File: src/rtl/lms_sample_feeder.sv
// lms_sample_feeder
// Front end for the LMS adaptive FIR. Buffers the reference (x) and primary (d)
// ADC streams in two small FIFOs, pops them in pairs, delays the primary channel
// by a programmable number of pairs and requantizes both channels to the filter
// input widths.
//
// Ports
//   clk, reset        rising-edge clock, asynchronous active-low reset
//   enable            1 = run, 0 = flush everything and park in IDLE
//   dly_in            primary delay in samples, captured on IDLE->FILL
//   ref_valid/ready   reference sample handshake, ref_data signed INW bits
//   pri_valid/ready   primary sample handshake, pri_data signed INW bits
//   x_out, d_out      registered requantized pair for the filter
//   smp_strobe        1-cycle pulse when x_out/d_out carry a new pair
//   overflow          sticky desync-flush flag, cleared while enable=0
//   state_out         00 IDLE, 01 FILL, 10 RUN
//
// Build option: LMS_FEED_ROUND_EN selects round-half-up with saturation;
// without it the requantizer is a plain arithmetic-shift truncation.
//
// state | meaning
// IDLE  | disabled, FIFOs held empty, ready low
// FILL  | popping pairs silently until the delay line holds dly_q samples
// RUN   | every pair pop produces a strobe one cycle later

module lms_sample_feeder #(
  parameter int INW    = 16,
  parameter int XW     = 12,
  parameter int DW     = 14,
  parameter int DEPTH  = 8,
  parameter int MAXDLY = 15,
  localparam int DLW   = $clog2(MAXDLY + 1)
) (
  input  logic                  clk,
  input  logic                  reset,
  input  logic                  enable,
  input  logic [DLW-1:0]        dly_in,
  input  logic                  ref_valid,
  input  logic signed [INW-1:0] ref_data,
  output logic                  ref_ready,
  input  logic                  pri_valid,
  input  logic signed [INW-1:0] pri_data,
  output logic                  pri_ready,
  output logic signed [XW-1:0]  x_out,
  output logic signed [DW-1:0]  d_out,
  output logic                  smp_strobe,
  output logic                  overflow,
  output logic [1:0]            state_out
);

  localparam int AW = $clog2(DEPTH);

  typedef enum logic [1:0] {IDLE = 2'b00, FILL = 2'b01, RUN = 2'b10} state_t;

  state_t                state, state_nx;
  logic [AW:0]           ref_wp, ref_rp, pri_wp, pri_rp, ref_cnt, pri_cnt;
  logic [INW-1:0]        ref_mem [DEPTH];
  logic [INW-1:0]        pri_mem [DEPTH];
  logic signed [INW-1:0] dline [MAXDLY];
  logic [DLW-1:0]        dly_q, fill_cnt, dly_load;
  logic                  ref_full, ref_empty, pri_full, pri_empty;
  logic                  ref_wr, pri_wr, pop, pop_ok, desync;
  logic                  flush, load_cnt, set_ovf;
  logic signed [INW-1:0] ref_head, pri_head, pri_dly;

`ifdef LMS_FEED_ROUND_EN
  localparam logic signed [INW:0] XMAX = (INW+1)'(2**(XW-1) - 1);
  localparam logic signed [INW:0] XMIN = -XMAX - 1;
  localparam logic signed [INW:0] DMAX = (INW+1)'(2**(DW-1) - 1);
  localparam logic signed [INW:0] DMIN = -DMAX - 1;
`endif

  function automatic logic signed [XW-1:0] rq_x(input logic signed [INW-1:0] v);
`ifdef LMS_FEED_ROUND_EN
    logic signed [INW:0] s;
    s = $signed({v[INW-1], v}) + $signed((INW+1)'(1) << (INW-XW-1));
    s = s >>> (INW-XW);
    if (s > XMAX) return XMAX[XW-1:0];
    if (s < XMIN) return XMIN[XW-1:0];
    return s[XW-1:0];
`else
    return XW'(v >>> (INW-XW));
`endif
  endfunction

  function automatic logic signed [DW-1:0] rq_d(input logic signed [INW-1:0] v);
`ifdef LMS_FEED_ROUND_EN
    logic signed [INW:0] s;
    s = $signed({v[INW-1], v}) + $signed((INW+1)'(1) << (INW-DW-1));
    s = s >>> (INW-DW);
    if (s > DMAX) return DMAX[DW-1:0];
    if (s < DMIN) return DMIN[DW-1:0];
    return s[DW-1:0];
`else
    return DW'(v >>> (INW-DW));
`endif
  endfunction

  function automatic logic [DLW-1:0] clamp_dly(input logic [DLW-1:0] v);
    if (int'(v) > MAXDLY) return DLW'(MAXDLY);
    return v;
  endfunction

  assign ref_cnt   = ref_wp - ref_rp;
  assign pri_cnt   = pri_wp - pri_rp;
  assign ref_full  = (ref_cnt == (AW+1)'(DEPTH));
  assign pri_full  = (pri_cnt == (AW+1)'(DEPTH));
  assign ref_empty = (ref_cnt == '0);
  assign pri_empty = (pri_cnt == '0);

  // ready comes from registered occupancy only, so a pop never frees a slot
  // for a write in the same cycle.
  assign ref_ready = (state != IDLE) && !ref_full;
  assign pri_ready = (state != IDLE) && !pri_full;
  assign ref_wr    = ref_valid && ref_ready;
  assign pri_wr    = pri_valid && pri_ready;

  assign desync = (state != IDLE) &&
                  ((ref_full && pri_empty) || (pri_full && ref_empty));

  // FILL with nothing left to prime must not consume a pair.
  assign pop_ok = (state == RUN) || ((state == FILL) && (fill_cnt != '0));
  assign pop    = enable && pop_ok && !ref_empty && !pri_empty;

  assign ref_head = ref_mem[ref_rp[AW-1:0]];
  assign pri_head = pri_mem[pri_rp[AW-1:0]];
  assign pri_dly  = (dly_q == '0) ? pri_head : dline[dly_q - 1'b1];

  assign dly_load  = (state == IDLE) ? clamp_dly(dly_in) : dly_q;
  assign state_out = state;

  always_comb begin
    state_nx = state;
    flush    = 1'b0;
    load_cnt = 1'b0;
    set_ovf  = 1'b0;
    if (!enable) begin
      state_nx = IDLE;
      flush    = 1'b1;
    end else begin
      case (state)
        IDLE: begin
          state_nx = FILL;
          flush    = 1'b1;
          load_cnt = 1'b1;
        end
        FILL: begin
          if (desync) begin
            flush    = 1'b1;
            load_cnt = 1'b1;
            set_ovf  = 1'b1;
          end else if (fill_cnt == '0) begin
            state_nx = RUN;
          end else if (pop && (fill_cnt == DLW'(1))) begin
            state_nx = RUN;
          end
        end
        RUN: begin
          if (desync) begin
            state_nx = FILL;
            flush    = 1'b1;
            load_cnt = 1'b1;
            set_ovf  = 1'b1;
          end
        end
        default: state_nx = IDLE;
      endcase
    end
  end

  always_ff @(posedge clk) begin
    if (ref_wr) ref_mem[ref_wp[AW-1:0]] <= ref_data;
    if (pri_wr) pri_mem[pri_wp[AW-1:0]] <= pri_data;
  end

  always_ff @(posedge clk or negedge reset) begin
    if (!reset) begin
      state      <= IDLE;
      ref_wp     <= '0;
      ref_rp     <= '0;
      pri_wp     <= '0;
      pri_rp     <= '0;
      dly_q      <= '0;
      fill_cnt   <= '0;
      x_out      <= '0;
      d_out      <= '0;
      smp_strobe <= 1'b0;
      overflow   <= 1'b0;
      for (int i = 0; i < MAXDLY; i++) dline[i] <= '0;
    end else begin
      state      <= state_nx;
      smp_strobe <= 1'b0;

      if (!enable)      overflow <= 1'b0;
      else if (set_ovf) overflow <= 1'b1;

      if ((state == IDLE) && enable) dly_q <= dly_load;

      if (load_cnt)                    fill_cnt <= dly_load;
      else if (pop && (state == FILL)) fill_cnt <= fill_cnt - 1'b1;

      if (flush) begin
        ref_wp <= '0;
        ref_rp <= '0;
        pri_wp <= '0;
        pri_rp <= '0;
        for (int i = 0; i < MAXDLY; i++) dline[i] <= '0;
      end else begin
        if (ref_wr) ref_wp <= ref_wp + 1'b1;
        if (pri_wr) pri_wp <= pri_wp + 1'b1;
        if (pop) begin
          ref_rp   <= ref_rp + 1'b1;
          pri_rp   <= pri_rp + 1'b1;
          dline[0] <= pri_head;
          for (int i = 1; i < MAXDLY; i++) dline[i] <= dline[i-1];
          if (state == RUN) begin
            smp_strobe <= 1'b1;
            x_out      <= rq_x(ref_head);
            d_out      <= rq_d(pri_dly);
          end
        end
      end
    end
  end

endmodule

File: config.mk
export PLATFORM = ihp-sg13g2
export DESIGN_NAME = lms_sample_feeder
export DESIGN_NICKNAME = d
export VERILOG_FILES = /design/src/rtl/lms_sample_feeder.sv
export SDC_FILE = /design/constraint.sdc
export NUM_CORES = 1
export LEC_CHECK = 0
export ABC_AREA = 1
export ABC_CLOCK_PERIOD_IN_PS = 2000
export BUFFER_PORTS_ARGS = -buffer_cell sg13g2_buf_4
export CAP_MARGIN = 5
export CORE_ASPECT_RATIO = 1.75
export CORE_MARGIN = 17
export CORE_UTILIZATION = 50
export CTS_BUF_LIST = sg13g2_buf_8
export DETAILED_ROUTE_END_ITERATION = 10
export GPL_TIMING_DRIVEN = 0
export PLACE_DENSITY = 0.73
export SLEW_MARGIN = 20
export SYNTH_ARGS = -nofsm -noshare
export SYNTH_HDL_FRONTEND = slang
export SYNTH_SLANG_ARGS = --single-unit
File: constraint.sdc
create_clock -name clk -period 2 [get_ports clk]
set_input_delay 0.2 -clock clk [delete_from_list [all_inputs] [get_ports clk]]
set_output_delay 0.2 -clock clk [all_outputs]
set_load 0.02 [all_outputs]
==> results.cfg <==
[detailed_routing]
routed_wl_mm = 111.4
first_iter_violations = 2125
vias = 22427
wl_metal2_mm = 56.96
wl_metal3_mm = 36.63
ant_nets = 0
wl_metal4_mm = 17.58
top_layer = Metal5
wl_per_cell_um = 33.90
drc = 0
drtPass1Iterations = 5
viasPerCell = 6.823

[critical_path]
worstSetupStartpointType = flip-flop
critPathMaxFanout = 8
cp_slowest_cell = o21ai_1
cpMostUsedCell = buf_2
path_cells = buf_2 -> nor2_1 -> buf_2 -> xnor2_1 -> buf_2 -> buf_1 -> buf_4 -> nand2_1 -> o21ai_1 -> nand3_1 -> mux2_1
end_kind = flip-flop
worstSetupPathType = reg2reg
arrival_ns = 2.21
cpPeakStageDelay_ns = 0.28
crit_required_ns = 2.22

[timing]
finalSetupViolCount = 0
fin_skew_ns = 0.01295
drv_slew = 0
finalHoldViolCount = 0
timing.final.crit_period_ns = 1.989
min_period_over_period_pct = 99.43
fin_ws_ns = 0.01133
tightest_slew_ns = 0.3955
fmax_mhz = 502.8
slew-limit-headroom_pct = 84.23
drv_fanout = 1

[power_and_ir_drop]
powerDensity_nw_per_um2 = 512.0
ir_worst_vdd_mv = 18.36
leakagePower_uw = 2.528

[layout]
multi_input_area_um2 = 16940
final_cell_mix = nand2_1 (726), dfrbpq_1 (470), o21ai_1 (303)
antenna_cells = 0
fin_cells = 3287
fill_cells = 4628
drive_above_1_share_pct = 17.52
syn2layout_area_growth_pct = 16.20
layout_commonest_cell = nand2_1
final_nets = 3325
register_area_um2 = 23130

[global_routing]
grt_usage_pct = 13.00
gr-total-overflow = 0
grt_max_degree = 17
grt_pass1_wl_mm = 161.7
grt_pass1_vias = 20940
antenna_found_initial = 0

[placed_design]
placedCellCount = 3182
hpwl_mm = 89.30
io_buffers = 65
dp_slack_ns = -1.440
place.gp.congestion = 0.5101

[floorplanning]
core_um2 = 86900
initial_core_util_pct = 50.49
io_pins = 73
die_w_um = 257.9
tapCellCount = 0
die_h_um = 425.9
fp-row-count = 103
die-area_um2 = 109800

[clocking]
htreeDepth = 4
clkTransAtPathRegs_ns = 0.03
cts_made_buffers = 76
cts_tree = done
cts_buffer_depth = 3
cts-root-buf = buf_8
clock_sinks = 472
insertion_delay_ns = 0.35

[yosys]
syn_inst = 2681
yosys_warnings = 1
syn_avg_cell_area_um2 = 16.36
ys_ff_latch = 472
netlist_area_um2 = 43870
synth.distinct_cells = 35
ys.flop_type = dfrbpq_1
yosysSeqAreaShare_pct = 52.71

[worst_hold_path]
holdCritPathClass = in2reg

[outcome]
violations = fanout limit
status = complete, but fails checks

[flow_run]
maxCapViolations = 0
-- state kept, by name, indices dropped and copies added, names as in the netlist --
name,cells
ref_mem,96
dly_q,4
state_out,2
fill_cnt,4
smp_strobe,1
x_out,12
d_out,14
ref_wp,4
overflow,1
pri_rp,4
dline,210
pri_wp,4
ref_rp,4
pri_mem,112
-- final cells by class --
cell class	count	area share, %
tie cells	208	2.961
repair buffers	319	6.887
multi-input cells	1877	33.23
clock buffers	81	3.748
flip-flops and latches	472	45.36
inverters	115	1.342
plain buffers	215	6.463
-- Yosys cell counts (3+ instances only) --
library cell	instances	area [um2]
nand2b_1	96	870.9
nor2_1	69	500.8
nand2_2	11	119.8
nor2b_2	4	50.80
buf_1	56	406.4
nand2_1	733	5320
nor2_2	6	65.32
inv_4	3	32.66
buf_2	52	471.7
a21oi_1	237	2150
nand3b_1	7	88.91
xnor2_1	5	72.58
inv_1	105	571.5
nand3_1	90	816.5
nor3_1	29	263.1
buf_16	18	816.5
mux2_1	37	671.3
a21oi_2	100	1452
buf_4	66	958.0
nor2b_1	53	480.8
inv_2	6	43.55
a22oi_1	54	585.8
a21o_1	12	152.4
xor2_1	4	58.06
o21ai_1	303	2749
buf_8	24	566.1
nor4_1	5	54.43
a221oi_1	18	261.3
dfrbpq_1	472	23120
-- worst max-delay path: cells and delay by family (launching register included) --
| family | cells | cell delay (ns) |
|---|---|---|
| AOI/OAI and AO/OA | 1 | 0.28 |
| muxes | 1 | 0.16 |
| and+or+nand+nor | 3 | 0.38 |
| xor gates and xnor gates | 1 | 0.11 |
| buffers and inverters | 5 | 0.76 |
| DFF | 1 | 0.17 |
-- per-layer routing --
layer | up-vias | GRT usage (%)
Metal3 | 1499 | 15.07
Metal2 | 10586 | 35.52
Metal5 | - | 0
Metal4 | 48 | 3.615
Metal1 | 10294 | -
-- what timing repair did --
action,CTS,global route
setup endpoints to repair,343,296
endpoints found under the hold margin,5,1
hold buffers,5,1
setup buffers,10,9
resized for setup,111,97
pin swaps,6,12
-- where the power goes --
group / internal (uW) / switching (uW)
Combinational: 2520 / 4190
Sequential: 13700 / 232
Clock: 2980 / 2470
Total: 19200 / 6890
-- metrics by stage --
stage	total power, uW	hold WS (ns)	area [um2]	setup TNS [ns]	utilization (%)
after CTS	25690	0.001323	50470	0	58.08
after detailed placement	20190	0.2805	47980	-221.30	55.21
after global routing	26860	0.01321	50980	-0.1141	58.66
after floorplan	17590	0.2649	45370	0	-
final	26100	0.05819	50980	0	58.66
after global placement	19500	0.2751	46320	-46.38	53.30
-- cell families (layout without fill, tap and decap cells) --
group | Yosys count | after routing | synth area share [%]
flops | 472 | 472 | 52.71
simple gates | 1107 | 1107 | 19.80
buf+inv | 331 | 730 | 8.892
compound gates | 724 | 724 | 16.75
xor+xnor | 9 | 9 | 0.2978
mux | 37 | 37 | 1.530
other cells | 1 | 208 | 0.01654
-- path summary, 6_finish.rpt --
kind	startpoint	to	slack, ns	cells after the start
hold / removal	enable	dly_q[2]	0.06	2
min in group asynchronous	reset	d_out[9]	0.40	2
setup reg to reg	dly_q[0]	d_out[7]	0.01	11
hold reg to reg	pri_mem[2][6]	pri_mem[2][6]	0.29	2
setup / recovery	dly_q[0]	d_out[7]	0.01	11
max in group asynchronous	reset	dline[4]	0.39	7
Power figures use the tool's default switching activity.
